File: config.mk
export PLATFORM = asap7
export DESIGN_NAME = mem_arb
export DESIGN_NICKNAME = d
export VERILOG_FILES = /design/src/rtl/mem_arb.sv
export SDC_FILE = /design/constraint.sdc
export NUM_CORES = 1
export LEC_CHECK = 0
export BUFFER_PORTS_ARGS = -buffer_cell BUFx4_ASAP7_75t_R
export CORE_MARGIN = 1.2
export CORE_UTILIZATION = 55
export CORNER = BC
export DETAILED_ROUTE_END_ITERATION = 16
export MAX_ROUTING_LAYER = M5
export PLACE_DENSITY_LB_ADDON = 0.25
export SETUP_SLACK_MARGIN = 2.0
export SYNTH_ARGS = -nofsm -noshare
export SYNTH_HDL_FRONTEND = slang
export SYNTH_SLANG_ARGS = --single-unit
File: constraint.sdc
# times in ps, capacitances in fF
create_clock -name clk_i -period 520 [get_ports clk_i]
set_input_delay 104 -clock clk_i [delete_from_list [all_inputs] [get_ports clk_i]]
set_output_delay 104 -clock clk_i [all_outputs]
set_load 1 [all_outputs]
File: src/rtl/mem_arb.sv
// -----------------------------------------------------------------------------
// mem_arb -- two-requester arbiter for one shared single-port memory.
//
// Purpose
//   An instruction-fetch port and a data port share one memory. Only one
//   access is in flight at a time. The data side wins when both ask in the
//   same cycle, so the older instruction's load/store goes first. Each
//   requester holds its request until it sees a one-cycle ack. The read data
//   for each side is registered and held between acks.
//
// Optional feature (macro MEM_ARB_TIMEOUT_EN)
//   When the macro is defined, a busy access that gets no mem_ack_i for
//   TO_CYCLES cycles is aborted. The requester is acked with 32'hDEADBEEF and
//   the sticky err_o flag is set. When the macro is undefined, a busy access
//   waits forever and err_o is tied low.
//
// Parameters
//   TO_CYCLES     busy-cycle limit before a timeout abort (1..255)
//
// Ports
//   clk_i         clock; all state changes on the rising edge
//   reset_i       asynchronous, active-high reset
//   if_req_i      fetch read request, held until if_ack_o
//   if_addr_i     fetch byte address
//   if_ack_o      one-cycle fetch completion pulse
//   if_rdata_o    registered fetch data
//   dm_rd_i       data read request, held until dm_ack_o
//   dm_wr_i       data write request, held until dm_ack_o
//   dm_addr_i     data byte address
//   dm_wdata_i    store data
//   dm_ack_o      one-cycle data completion pulse
//   dm_rdata_o    registered load data
//   if_stall_o    fetch request pending and not yet acked
//   dm_stall_o    data request pending and not yet acked
//   mem_req_o     registered memory request
//   mem_we_o      registered memory write enable
//   mem_addr_o    registered memory address
//   mem_wdata_o   registered memory store data
//   mem_ack_i     memory completion; mem_rdata_i is valid in the same cycle
//   mem_rdata_i   memory read data
//   err_o         sticky timeout flag
// -----------------------------------------------------------------------------
module mem_arb #(
  parameter int TO_CYCLES = 15
) (
  input  logic        clk_i,
  input  logic        reset_i,
  input  logic        if_req_i,
  input  logic [31:0] if_addr_i,
  output logic        if_ack_o,
  output logic [31:0] if_rdata_o,
  input  logic        dm_rd_i,
  input  logic        dm_wr_i,
  input  logic [31:0] dm_addr_i,
  input  logic [31:0] dm_wdata_i,
  output logic        dm_ack_o,
  output logic [31:0] dm_rdata_o,
  output logic        if_stall_o,
  output logic        dm_stall_o,
  output logic        mem_req_o,
  output logic        mem_we_o,
  output logic [31:0] mem_addr_o,
  output logic [31:0] mem_wdata_o,
  input  logic        mem_ack_i,
  input  logic [31:0] mem_rdata_i,
  output logic        err_o
);

  // Reject an out-of-range limit at elaboration.
  if (TO_CYCLES < 1 || TO_CYCLES > 255) begin : g_bad_to_cycles
    $error("mem_arb: TO_CYCLES must be in 1..255");
  end

  typedef enum logic [1:0] {
    ST_IDLE    = 2'd0,
    ST_IF_BUSY = 2'd1,
    ST_DM_BUSY = 2'd2
  } state_t;

  state_t      state_q, state_d;
  logic        mem_req_q, mem_req_d;
  logic        mem_we_q, mem_we_d;
  logic [31:0] mem_addr_q, mem_addr_d;
  logic [31:0] mem_wdata_q, mem_wdata_d;
  logic        if_ack_q, if_ack_d;
  logic        dm_ack_q, dm_ack_d;
  logic [31:0] if_rdata_q, if_rdata_d;
  logic [31:0] dm_rdata_q, dm_rdata_d;

  logic        dm_req;
  logic        done;
  logic [31:0] rsp_data;

`ifdef MEM_ARB_TIMEOUT_EN
  localparam logic [7:0] TO_LIM = TO_CYCLES[7:0];
  logic [7:0] cnt_q, cnt_d;
  logic       err_q, err_d;
`endif

  assign dm_req = dm_rd_i | dm_wr_i;

  always_comb begin
    state_d     = state_q;
    mem_req_d   = mem_req_q;
    mem_we_d    = mem_we_q;
    mem_addr_d  = mem_addr_q;
    mem_wdata_d = mem_wdata_q;
    if_ack_d    = 1'b0;
    dm_ack_d    = 1'b0;
    if_rdata_d  = if_rdata_q;
    dm_rdata_d  = dm_rdata_q;
    done        = 1'b0;
    rsp_data    = mem_rdata_i;
`ifdef MEM_ARB_TIMEOUT_EN
    cnt_d       = cnt_q;
    err_d       = err_q;
`endif

    unique case (state_q)
      ST_IDLE: begin
        // A requester whose ack is high this cycle is still holding its
        // request from the finished access; it must not be granted again.
        // The registered ack doubles as that mask. mem_ack_i is ignored here.
        if (dm_req && !dm_ack_q) begin
          state_d     = ST_DM_BUSY;
          mem_req_d   = 1'b1;
          mem_we_d    = dm_wr_i;
          mem_addr_d  = dm_addr_i;
          mem_wdata_d = dm_wdata_i;
`ifdef MEM_ARB_TIMEOUT_EN
          cnt_d       = 8'd0;
`endif
        end else if (if_req_i && !if_ack_q) begin
          state_d     = ST_IF_BUSY;
          mem_req_d   = 1'b1;
          mem_we_d    = 1'b0;
          mem_addr_d  = if_addr_i;
          mem_wdata_d = 32'd0;
`ifdef MEM_ARB_TIMEOUT_EN
          cnt_d       = 8'd0;
`endif
        end
      end

      ST_IF_BUSY, ST_DM_BUSY: begin
        // The access runs to completion even if the requester drops its
        // request; only mem_ack_i (or a timeout) ends it.
        if (mem_ack_i) begin
          done = 1'b1;
        end
`ifdef MEM_ARB_TIMEOUT_EN
        else if (cnt_q + 8'd1 == TO_LIM) begin
          done     = 1'b1;
          rsp_data = 32'hDEAD_BEEF;
          err_d    = 1'b1;
        end else begin
          cnt_d = cnt_q + 8'd1;
        end
`endif
        if (done) begin
          state_d   = ST_IDLE;
          mem_req_d = 1'b0;
          mem_we_d  = 1'b0;
          // Read data is loaded on writes as well; the requester ignores it.
          if (state_q == ST_DM_BUSY) begin
            dm_ack_d   = 1'b1;
            dm_rdata_d = rsp_data;
          end else begin
            if_ack_d   = 1'b1;
            if_rdata_d = rsp_data;
          end
        end
      end

      default: begin
        state_d   = ST_IDLE;
        mem_req_d = 1'b0;
        mem_we_d  = 1'b0;
      end
    endcase
  end

  always_ff @(posedge clk_i or posedge reset_i) begin
    if (reset_i) begin
      state_q     <= ST_IDLE;
      mem_req_q   <= 1'b0;
      mem_we_q    <= 1'b0;
      mem_addr_q  <= 32'd0;
      mem_wdata_q <= 32'd0;
      if_ack_q    <= 1'b0;
      dm_ack_q    <= 1'b0;
      if_rdata_q  <= 32'd0;
      dm_rdata_q  <= 32'd0;
    end else begin
      state_q     <= state_d;
      mem_req_q   <= mem_req_d;
      mem_we_q    <= mem_we_d;
      mem_addr_q  <= mem_addr_d;
      mem_wdata_q <= mem_wdata_d;
      if_ack_q    <= if_ack_d;
      dm_ack_q    <= dm_ack_d;
      if_rdata_q  <= if_rdata_d;
      dm_rdata_q  <= dm_rdata_d;
    end
  end

`ifdef MEM_ARB_TIMEOUT_EN
  always_ff @(posedge clk_i or posedge reset_i) begin
    if (reset_i) begin
      cnt_q <= 8'd0;
      err_q <= 1'b0;
    end else begin
      cnt_q <= cnt_d;
      err_q <= err_d;
    end
  end

  assign err_o = err_q;
`else
  assign err_o = 1'b0;
`endif

  assign if_ack_o    = if_ack_q;
  assign dm_ack_o    = dm_ack_q;
  assign if_rdata_o  = if_rdata_q;
  assign dm_rdata_o  = dm_rdata_q;
  assign mem_req_o   = mem_req_q;
  assign mem_we_o    = mem_we_q;
  assign mem_addr_o  = mem_addr_q;
  assign mem_wdata_o = mem_wdata_q;

  // Stall flags follow the live request so the pipeline can hold in the
  // same cycle it raises a request.
  assign if_stall_o = if_req_i & ~if_ack_q;
  assign dm_stall_o = dm_req & ~dm_ack_q;

endmodule
* Word-level counts from Yosys, hierarchy flattened *
Cells that the tools add are included.

storage, ports and cells
  bits in registers = 134
  bits in latches = 0
  RAM bits = 0
  memory bits (read-only) = 0
  bits of input ports = 134
  output and inout port bits = 135
  logic and storage cells = 53
  memories kept = 0

operators by class
  add/subtract/negate cells = 0
  multipliers = 0
  div/mod/pow operators = 0
  $lt $le $gt $ge = 0
  equality and inequality tests = 4
  shift operators = 0
  muxes and demuxes = 23
  bitwise logic cells = 6
  reductions and logical operators = 11

operators by type and width
  kind                                            count
  two-way mux 32 bit                              4
  two-way mux 1 bit                               13
  two-way mux 2 bit                               3
  AND reduction 3 bit                             2
  case mux 1 bit (2 select lines)                 2
  case mux 2 bit (2 select lines)                 1
  AND reduction 2 bit                             2
  != test 3 bit (second input constant)           1
  inverter 1 bit                                  3
  AND 1 bit                                       2
  == test 2 x 1 -> 1 bit (second input constant)  1
  == test 2 bit (second input constant)           1
  logical AND 1 bit                               2
  logical NOT 1 bit                               2
  logical NOT 2 bit                               1
  != test 2 bit (second input constant)           1
  nonzero test 2 bit                              1
  OR reduction 2 bit                              1
  OR 1 bit                                        1

* Depth between registers and ports, before layout *
Gate-level depths: netlist of the first run.

  word-level depth = 5
  gate-level depth with buffers = 7
  gate-level depth less buffers = 5

* Least setup slack after synthesis of the first run *
No wires, ideal clock.

  kind = in2out
  from = in dm_wr_i
  to = out dm_stall_o
  arrival time = 165.4 ps
  required time = 416.0 ps
  setup slack = 250.6 ps
  stages = 3
  path buffers = 1
  path through = OAI21x1 > INVx2 > BUFx3

between the ends
  word-level cells in the longest chain between the ends = 2

ends and longest elaborated chain
  item                line  RTL
  start: declaration  53    input logic dm_wr_i,
  OR 1 bit            100   assign dm_req = dm_rd_i | dm_wr_i;
  AND 1 bit           235   assign dm_stall_o = dm_req & ~dm_ack_q;
  end: declaration    59    output logic dm_stall_o,

Every way passes these cells.

* Final worst setup path of the first run *
Same ends and word-level chain as after synthesis.

==> metrics.md, run 1 <==
| Metric | Value |
|---|---|
| Main synth FF type | DFFASRHQNx1 |
| Chip width | ~15 µm |
| CP bufs+invs | 3 |
| Maximum capacitance violations | 0 |
| Clock Power Share | 0.183 |
| M3 wire length | ~960 µm |
| Dpl cells | around 1100 |
| Sw power | 671.7 µW |
| Setup TNS Final | 0 ps |
| Vias per Instance | a little over 6 |
| Ant diodes | 0 |
| R2r startpoint | state_q[0]$_DFFE_PP0P_ |
| Largest family of logic cells by synthesized area | compound AO/OA/AOI/OAI gates |
| Wire length on M4 | approximately 330 µm |
| Adder-cell share of the synthesized area | 0 |
| Syn. warnings | 1 |
| Input/output buffers | roughly 270 |
| I/O pins | roughly 270 |
| Area grow syn2layout | 43.06% |
| Top post-synthesis cells by count | INVx1 (138), DFFASRHQNx1 (134), OA21x2 (96) |
| CP max FO | 34 |
| Deepest clock path buffer count | 2 |
| Post-Route WL | approximately 2200 µm |
| Cells along the critical path | BUFx4, OAI21x1, INVx2, BUFx4 |
| Seq/Total Area, Yosys | 0.5653 |
| Period utilization | 0.7181 |
| GP Congestion | between 0.6 and 0.7 |
| Vias in the first global route | ~6500 |
| Max Slew Vio Count | 0 |
| Simple-gate area share of the yosys netlist | 0.1353 |
| Post-Syn Instances | slightly above 600 |
| Nature of the critical path startpoint | input pin |
| HPWL after DPL | about 1700 µm |
| H-tree Lvls | 4 |
| Compound-Gate Fraction of Synth Area | 0.1945 |
| DRT Pass-1 Iters | 4 |
| Worst IR Drop VDD | around 0.0046 V |
| Die area | between 200 and 250 µm² |
| Clock Skew | around 5.6 ps |
| R2R Path End | dm_rdata_o[2]$_DFFE_PP0P_ |
| Max_slew headroom | 0.4619 |
| FP Rows | between 40 and 50 |
| TritonCTS clock tree | built |
| DRC Markers | 0 |
| CP top delay family | buffers and inverters |
| M2 WL | 691 µm |
| PD cells | 17170 mW/mm² |
| Reg clk slew, reported paths | approximately 11 ps |
| First-pass GRT wire length | between 3000 and 4000 µm |
| Top cells by area, synth | DFFASRHQNx1 (57%), OA21x2 (11%), INVx1 (6.7%), OR2x2 (6.2%), AO22x1 (4.8%) |
| Worst Path Arrival | about 270 ps |
| Worst Setup End Kind | primary output |
| Fmax | around 2700 MHz |
| CP Class | in -> out |
| Post-synthesis cell type count | 22 |
| RSZ-0062 raised after global routing | no |
| Hold Path Sink | mem_req_o$_DFFE_PP0P_ |
| Status | completed |
| Internal power | around 1.5 mW |
| Root buf cell | BUFx4 |
| Flop2flop setup slack | roughly 220 ps |
| Worst-margin pin slew | 172.2 ps |
| Initial drt markers | 253 |
| Switching share of total power | 0.3043 |
| Total GRT Usage | 0.1502 |
| CP Data Required Time | just over 400 ps |
| Critical path's slowest cell | INVx2 |
| Initial Util | 0.5701 |
| Final setup violation count | 0 |
| Largest net degree at the start of global routing | 58 |
| Die Y | ~15 µm |
| Hold Startpoint | mem_req_o$_DFFE_PP0P_ |
| Min Clock Period, post-route | ~370 ps |
| DRT antenna net count | 0 |
| Final Hold Fails | 0 |
| Largest area contributor in the netlist | DFFASRHQNx1 |
| Total grt overflow | 0 |
| Worst hold path type | reg -> reg |
| Post-Syn Area | 89.86 µm² |
| Post-Layout Cell Count | roughly 1100 |
| Hold path depth | 1 |
| Synth top area share | 0.5653 |
| Top-count cell post-synth | INVx1 |
| Sequential fraction of design power | 0.345 |
| Post-CTS setup buffers | 0 |
| Num CTS Buffers | 17 |
| Clock Latency Late Sink | about 63 ps |
| Syn_area_per_cell | 0.1459 µm² |
| Reg2Reg Depth | 5 |
| Post-synthesis async set-or-reset flop share | 1.000 |
| Fin nets | about 1100 |
| Part of the power in combinational logic | 0.471 |
| # clock sinks | 134 |
| Share of cells above drive strength 1 | 0.4941 |
| Hold Buf Count CTS | 0 |
| Most used cell, CP | BUFx4 |
| PostCTS Resize Cnt | 0 |
| Yosys reg bits | 134 |
| Critical Path Max Stage Delay | approximately 53 ps |
| Avg WL per Cell | ~1.9 µm |
| Via count | around 6800 |
| Core area | ~160 µm² |
| Static Leak | 67.73 nW |
| Post-synthesis xor/xnor area fraction | 0.001785 |
| FILL cells | 724 |
==> cells in the final DEF, fill, tap and decap left out <==
| master | count |
|---|---|
| AND2x2 | 33 |
| AND3x1 | 1 |
| AO21x1 | 33 |
| AO21x2 | 1 |
| AO22x1 | 33 |
| AOI22x1 | 1 |
| BUFx10 | 16 |
| BUFx12 | 1 |
| BUFx16f | 1 |
| BUFx3 | 5 |
| BUFx4 | 268 |
| BUFx8 | 3 |
| DFFASRHQNx1 | 134 |
| INVx1 | 137 |
| INVx2 | 2 |
| INVx3 | 3 |
| INVx4 | 2 |
| INVx5 | 7 |
| NAND2x1 | 37 |
| NOR2x1 | 1 |
| OA211x2 | 1 |
| OA21x2 | 96 |
| OAI21x1 | 1 |
| OR2x2 | 64 |
| OR3x1 | 3 |
| TIEHIx1 | 134 |
| TIELOx1 | 1 |
| XOR2x2 | 1 |
==> state kept, by name, summed over array words and instances, names as in the netlist <==
name	count
if_ack_o	1
mem_we_o	1
if_rdata_o	32
mem_wdata_o	32
dm_ack_o	1
dm_rdata_o	32
mem_req_o	1
state_q	2
mem_addr_o	32
==> final cells by class <==
type	instances	area, µm²	area share
sequential	134	50.80	0.3951
clock inverter	11	1.035	0.008053
multi-input combinational	306	29.82	0.2319
clock buffer	21	4.126	0.03210
timing repair buffer	273	28.01	0.2179
inverter	140	6.182	0.04809
tie	135	5.905	0.04593
tap	92	2.683	0.02087
==> per-stage QoR <==
stage	utilization	power, mW	hold WS (ps)	setup slack, ps	cell area, µm²
after floorplan	-	1.403	37.11	166.2	95.67
after global placement	0.7809	1.801	39.02	155.3	123.1
after detailed placement	0.7829	1.813	39.89	154.3	123.4
after CTS	0.8156	2.219	40.09	153.9	128.6
after global routing	0.8156	2.282	41.88	136.3	128.6
final	0.8156	2.207	39.95	146.6	128.6
==> routing by layer <==
| metal | vias to the layer above | track usage | share of wire |
|---|---|---|---|
| M1 | 2535 | - | - |
| M2 | 3503 | 0.2471 | 0.32 |
| M3 | 591 | 0.2104 | 0.44 |
| M4 | 166 | 0.05620 | 0.15 |
| M5 | 0 | 0.05981 | 0.082 |
| M6 | 0 | - | 0 |
| M7 | - | - | 0 |
==> power groups by stage <==
stage	combinational (mW)	clock, mW	sequential [mW]
floorplan	0.641	0	0.762
global placement	1.03	0	0.768
detailed placement	1.04	0	0.770
CTS	1.05	0.407	0.763
global route	1.09	0.419	0.771
finish	1.04	0.404	0.763
==> how the worst max path moves through the flow <==
stage               startpoint                 end  slack (ps)  depth (start not counted)
CTS                    dm_wr_i          dm_stall_o         154                          4
global placement       dm_wr_i          dm_stall_o         155                          4
floorplan              reset_i  dm_ack_o$_DFF_PP0_         166                          1
detailed placement     dm_wr_i          dm_stall_o         154                          4
global route           dm_wr_i          dm_stall_o         136                          4
finish                 dm_wr_i          dm_stall_o         147                          4
==> worst register-to-register path, delay by kind of cell, from the launching register on <==
family | cells | stage delay, ps
DFF | 1 | 57
buffers and inverters | 3 | 122
and+or+nand+nor | 1 | 76
AOI/OAI and AO/OA | 1 | 30
==> logic make-up after synthesis <==
kind of cell | Yosys count
AOI/OAI and AO/OA | 166
xor gates and xnor gates | 1
buffers and inverters | 174
DFF | 134
other | 2
and+or+nand+nor | 139
No activity file was read; power rests on OpenSTA's default activity.
==> run 2: changes to the inputs <==
CORE_UTILIZATION = 51   (was 55)
clock period = 361 ps   (was 520 ps; I/O delays follow)
==> run 2 against run 1 <==
  * Power rose by 43%
  * Largest cell class unchanged
  * Count of clock-buffer cells in the layout shrank 2
  * Worst hold slack lost 12 ps
  * Die area increased by 6.6%
  * Combinational power grew 45%
==> metrics.md, run 2 (synthesis gave the netlist of run 1 again) <==
| Metric | Value |
|---|---|
| Most used routing layer in global routing | M2 |
| Flop2flop setup slack | approximately 130 ps |
| Initial drt markers | around 120 |
| Vias per Instance | between 6 and 7 |
| DRT Pass-1 Iters | 4 |
| HPWL after DPL | between 1500 and 2000 µm |
| Worst IR Drop VDD | approximately 0.007 V |
| Root buf cell | BUFx4 |
| RSZ-0062 raised after global routing | no |
| TritonCTS clock tree | built |
| # clock sinks | 134 |
| Worst Path Arrival | between 150 and 200 ps |
| Die area | 245.6 µm² |
| Dpl cells | around 1100 |
| FP Rows | 48 |
| GP Congestion | slightly above 0.6 |
| Chip width | around 16 µm |
| Final core utilization | 0.7521 |
| Avg WL per Cell | just under 2 µm |
| Worst hold path type | in -> reg |
| Largest net degree at the start of global routing | 64 |
| Reg clk slew, reported paths | ~13 ps |
| Via count | 6849 |
| Critical Path Max Stage Delay | 48 ps |
| CP Data Required Time | between 200 and 300 ps |
| Core area | 171.5 µm² |
| Clock Power Share | 0.174 |
| Hold Path Sink | mem_wdata_o[18]$_DFFE_PP0P_ |
| Hold Buf Count CTS | 0 |
| Fmax | between 3000 and 4000 MHz |
| CP max FO | 36 |
| Max Slew Vio Count | 0 |
| Routing usage on M2 | 0.2484 |
| Maximum capacitance violations | 0 |
| Input/output buffers | 267 |
| DRC Markers | 0 |
| Final Hold Fails | 0 |
| Internal power | 2.180 mW |
| PD cells | around 24000 mW/mm² |
| Post-Layout Cell Count | roughly 1100 |
| Critical path's slowest cell | DFFASRHQNx1 |
| Area grow syn2layout | 43.52% |
| Initial Util | 0.5241 |
| Total grt overflow | 0 |
| Max_slew headroom | 0.5211 |
| Worst-margin pin slew | about 150 ps |
| Ant diodes | 0 |
| PostCTS Resize Cnt | 0 |
| Clock Latency Late Sink | 61 ps |
| Num CTS Buffers | 17 |
| M4 GRT Util | 0.05160 |
| Die Y | ~16 µm |
| Total GRT Usage | 0.1402 |
| Clock Skew | around 3.2 ps |
| DRT antenna net count | 0 |
| Hold path depth | 2 |
| M3 Use GR | 0.1921 |
| R2r startpoint | state_q[0]$_DFFE_PP0P_ |
| Static Leak | just under 70 nW |
| R2R Path End | mem_addr_o[9]$_DFFE_PP0P_ |
| Status | completed |
| Setup TNS Final | 0 ps |
| Deepest clock path buffer count | 2 |
| CP Class | reg -> out |
| FILL cells | 839 |
| Nature of the critical path startpoint | register |
| Vias in the first global route | roughly 6200 |
| H-tree Lvls | 4 |
| Worst Setup End Kind | primary output |
| CP bufs+invs | 3 |
| I/O pins | 269 |
| Part of the power in combinational logic | 0.478 |
| Reg2Reg Depth | 5 |
| First-pass GRT wire length | between 3000 and 4000 µm |
| Sequential fraction of design power | 0.348 |
| Final setup violation count | 0 |
| Fin nets | approximately 1100 |
| Switching share of total power | 0.3081 |
| Post-CTS setup buffers | 0 |
| Sw power | 971.1 µW |
| Min Clock Period, post-route | between 200 and 300 ps |
| Hold Startpoint | dm_wdata_i[18] |
| Share of cells above drive strength 1 | 0.4966 |
| Commonest cells after routing, fill and taps aside | BUFx4 (268), INVx1 (137), DFFASRHQNx1 (134), TIEHIx1 (134), OA21x2 (96) |
| CP top delay family | buffers and inverters |
| Cells along the critical path | OAI21x1, BUFx3, INVx2, BUFx4 |
| Period utilization | 0.7518 |
| Commonest non-fill, non-tap cell in the layout | BUFx4 |
| Post-Route WL | between 2000 and 2500 µm |
-- run 2: worst max path at each step --
stage                       startpoint                     endpoint  slack (ps)  depth (start not counted)
floorplan                      reset_i           dm_ack_o$_DFF_PP0_          39                          1
global placement               dm_wr_i  mem_wdata_o[23]$_DFFE_PP0P_         103                          5
detailed placement             dm_wr_i  mem_wdata_o[12]$_DFFE_PP0P_         101                          5
CTS                 dm_ack_o$_DFF_PP0_                   dm_stall_o          91                          4
global route        dm_ack_o$_DFF_PP0_                   dm_stall_o          82                          4
finish              dm_ack_o$_DFF_PP0_                   dm_stall_o          90                          4
-- run 2: power groups by stage --
stage	clock (mW)	sequential (mW)	combinational [mW]
2_1_floorplan	0	1.10	0.923
3_3_place_gp	0	1.10	1.50
3_5_place_dp	0	1.11	1.51
4_1_cts	0.552	1.10	1.52
5_1_grt	0.572	1.11	1.58
6_report	0.548	1.10	1.51
-- run 2: layout make-up --
type / instances / area [µm²] / share of cell area
tie: 135 / 5.905 / 0.04579
multi-input combinational: 306 / 29.82 / 0.2312
clock inverter: 13 / 1.400 / 0.01085
tap: 96 / 2.799 / 0.02171
inverter: 140 / 6.182 / 0.04794
clock buffer: 19 / 3.616 / 0.02804
sequential: 134 / 50.80 / 0.3939
timing repair buffer: 278 / 28.45 / 0.2206
-- run 2: worst reg2reg max path, stage by stage, from the launching register on --
cell,delay [ps]
DFFASRHQNx1,57
NAND2x1,23
AO21x2,51
BUFx6f,47
NAND2x1,21
OA21x2,17
-- run 2: stage by stage --
stage	hold WS, ps	power [mW]	worst slack, ps	instance area, µm²
after floorplan	37.11	2.021	39.05	95.67
after detailed placement	38.72	2.619	101.2	123.9
after global placement	38.64	2.604	103.3	123.9
after global routing	25.18	3.261	82.14	129.0
after CTS	27.78	3.167	90.64	129.0
final	28.08	3.151	89.61	129.0
-- run 2: routing by layer --
metal | vias up | wire, µm
M7 | - | 0
M6 | 0 | 0
M5 | 0 | 138
M4 | 159 | 326
M2 | 3548 | 755
M3 | 597 | 935
M1 | 2545 | -
==> run 3: changes to the inputs <==
ABC_AREA = 1   (was not set)
CORE_UTILIZATION = 46   (was 51)
clock period = 225 ps   (was 361 ps; I/O delays follow)
==> run 3 against run 2 <==
  * Critical path depth is the same
  * Via count is 5.1% higher
  * Synthesized cell count is 17% higher
  * Area after synthesis increased by 5.6%
  * Sequential cell count unchanged
  * Critical endpoint unchanged
==> metrics.md, run 3 <==
| Metric | Value |
|---|---|
| Adder-cell share of the synthesized area | 0 |
| Clock Skew | between 2 and 3 ps |
| Initial Util | 0.4725 |
| Post-synthesis async set-or-reset flop share | 1.000 |
| Largest family of logic cells by synthesized area | compound AO/OA/AOI/OAI gates |
| Commonest cells after routing, fill and taps aside | BUFx4 (268), INVx1 (209), DFFASRHQNx1 (134), TIEHIx1 (134), NOR2x1 (129) |
| DRT Pass-1 Iters | 4 |
| Top cells by area, synth | DFFASRHQNx1 (54%), NOR2x1 (12%), INVx1 (9.7%), AO21x1 (8.9%), AOI21x1 (8.2%) |
| Nature of the critical path startpoint | register |
| Via count | between 7000 and 8000 |
| Fin nets | between 1000 and 1500 |
| Hold path depth | 3 |
| Total GRT Usage | 0.1251 |
| Die Y | 16.77 µm |
| Worst-margin pin slew | around 100 ps |
| Die area | roughly 280 µm² |
| Simple-gate area share of the yosys netlist | 0.1602 |
| CP max FO | 5 |
| Seq/Total Area, Yosys | 0.5351 |
| Ant diodes | 0 |
| PostCTS Resize Cnt | 0 |
| Final core utilization | 0.6819 |
| Chip width | between 15 and 20 µm |
| Placed cell area | 130.5 µm² |
| # clock sinks | roughly 130 |
| Area grow syn2layout | 44.31% |
| Worst hold path type | in -> reg |
| Synth top area share | 0.5351 |
| Yosys reg bits | 134 |
| Input/output buffers | around 270 |
| Fmax | between 4000 and 5000 MHz |
| Setup TNS Final | 0 ps |
| GP Congestion | around 0.6 |
| Max Slew Vio Count | 0 |
| Share of cells above drive strength 1 | 0.3192 |
| Status | completed |
| Post-Syn Area | ~95 µm² |
| Static Leak | between 60 and 70 nW |
| Post-Syn Instances | around 720 |
| I/O pins | around 270 |
| Worst IR Drop VDD | 0.01168 V |
| Vias in the first global route | approximately 6900 |
| RSZ-0062 raised after global routing | no |
| PD cells | approximately 37000 mW/mm² |
| Initial drt markers | approximately 130 |
| Top-count cell post-synth | INVx1 |
| Avg WL per Cell | approximately 1.7 µm |
| Vias per Instance | approximately 5.7 |
| Post-synthesis xor/xnor area fraction | 0 |
| DRC Markers | 0 |
| Reg clk slew, reported paths | 13 ps |
| Clock Latency Late Sink | between 60 and 70 ps |
| Compound-Gate Fraction of Synth Area | 0.1766 |
| Final setup violation count | 0 |
| H-tree Lvls | 4 |
| Root buf cell | BUFx4 |
| Main synth FF type | DFFASRHQNx1 |
| Num CTS Buffers | 17 |
| Commonest non-fill, non-tap cell in the layout | BUFx4 |
| Post-Route WL | 2169 µm |
| Largest area contributor in the netlist | DFFASRHQNx1 |
| Worst Setup End Kind | primary output |
| Period utilization | 0.9565 |
| Top post-synthesis cells by count | INVx1 (210), DFFASRHQNx1 (134), NOR2x1 (129) |
| Power Total | approximately 5.1 mW |
| CP Class | reg -> out |
| HPWL after DPL | roughly 1700 µm |
| FILL cells | roughly 1100 |
| Max_slew headroom | 0.6829 |
| Core area | 200.9 µm² |
| Min Clock Period, post-route | around 220 ps |
| Syn. warnings | 1 |
| Post-synthesis cell type count | 15 |
| Worst Path Arrival | 170 ps |
| Design Area, Final | around 140 µm² |
| Maximum capacitance violations | 0 |
| Deepest clock path buffer count | 2 |
| Syn_area_per_cell | between 0.1 and 0.15 µm² |
| Largest net degree at the start of global routing | slightly above 50 |
| CP Data Required Time | 180 ps |
| TritonCTS clock tree | built |
| DRT antenna net count | 0 |
| First-pass GRT wire length | 3481 µm |
| Reg2Reg Depth | 6 |
| Final Hold Fails | 0 |
| Total grt overflow | 0 |
| FP Rows | 52 |
run 3: cell types whose count changed in the layout (fill, tap and decap cells not counted), moves of 3 or more:
cell and change:
BUFx3 +8, BUFx2 +11, BUFx6f +4, AO21x1 +64, NOR2x1 +128, AOI21x1 +67, OR3x1 -3, OR2x2 -64
NAND2x1 -28, OAI21x1 +3, OA21x2 -96, AO22x1 -33, INVx1 +72
run 3: stage by stage:
stage                     hold WS (ps)  setup WS, ps  std cells
final                            2.230         9.781       1257
after global routing            0.1480         2.083       1257
after CTS                       0.3709         6.341       1244
after detailed placement         38.52         26.57       1211
after global placement           38.31         28.82       1211
after floorplan                  36.93         48.29        855
run 3: metal layers:
layer | GRT usage | vias to the layer above | wire (µm)
M3 | 0.1720 | 486 | 935
M1 | - | 2800 | -
M6 | - | 0 | 0
M7 | - | - | 0
M4 | 0.04324 | 167 | 244
M2 | 0.2164 | 3748 | 822
M5 | 0.04642 | 0 | 166
run 3: layout make-up:
type | count | area [µm²] | share of cell area
Clock buffer | 20 | 3.907 | 0.02852
Clock inverter | 12 | 1.516 | 0.01107
Inverter | 210 | 9.215 | 0.06726
Multi-Input combinational cell | 341 | 32.09 | 0.2342
Sequential cell | 134 | 50.80 | 0.3708
Tap cell | 104 | 3.033 | 0.02214
Tie cell | 135 | 5.905 | 0.04310
Timing Repair Buffer | 301 | 30.53 | 0.2229
run 3: cell families after synthesis:
family	after synthesis
other cells	2
compound gates	168
flops	134
simple gates	173
buf+inv	245
run 3: final timing paths:
kind / from / to / slack (ps)
max: dm_ack_o$_DFF_PP0_ / dm_stall_o / 10
min: if_addr_i[0] / mem_addr_o[0]$_DFFE_PP0P_ / 2
max reg2reg: dm_ack_o$_DFF_PP0_ / mem_addr_o[24]$_DFFE_PP0P_ / 21
min reg2reg: mem_we_o$_DFFE_PP0P_ / mem_we_o$_DFFE_PP0P_ / 38
max in group asynchronous: reset_i / mem_addr_o[18]$_DFFE_PP0P_ / 149
min in group asynchronous: reset_i / mem_wdata_o[1]$_DFFE_PP0P_ / 4
run 3: worst max-delay path, stage by stage, from the launching register on:
cell and delay, ps:
DFFASRHQNx1 50, OAI21x1 15, BUFx3 19, INVx1 7, BUFx4 17
run 3: what timing repair did:
action | 4_1_cts | 5_1_grt
setup buffers | 1 | 2
hold buffers | 0 | 11
endpoints found under the hold margin | 0 | 11
endpoints found under the setup margin | 1 | 1
run 3: where the power goes:
| part | switching (mW) | internal, mW |
|---|---|---|
| combinational | 1.21 | 1.29 |
| sequential | 0.136 | 1.51 |
| clock | 0.402 | 0.519 |
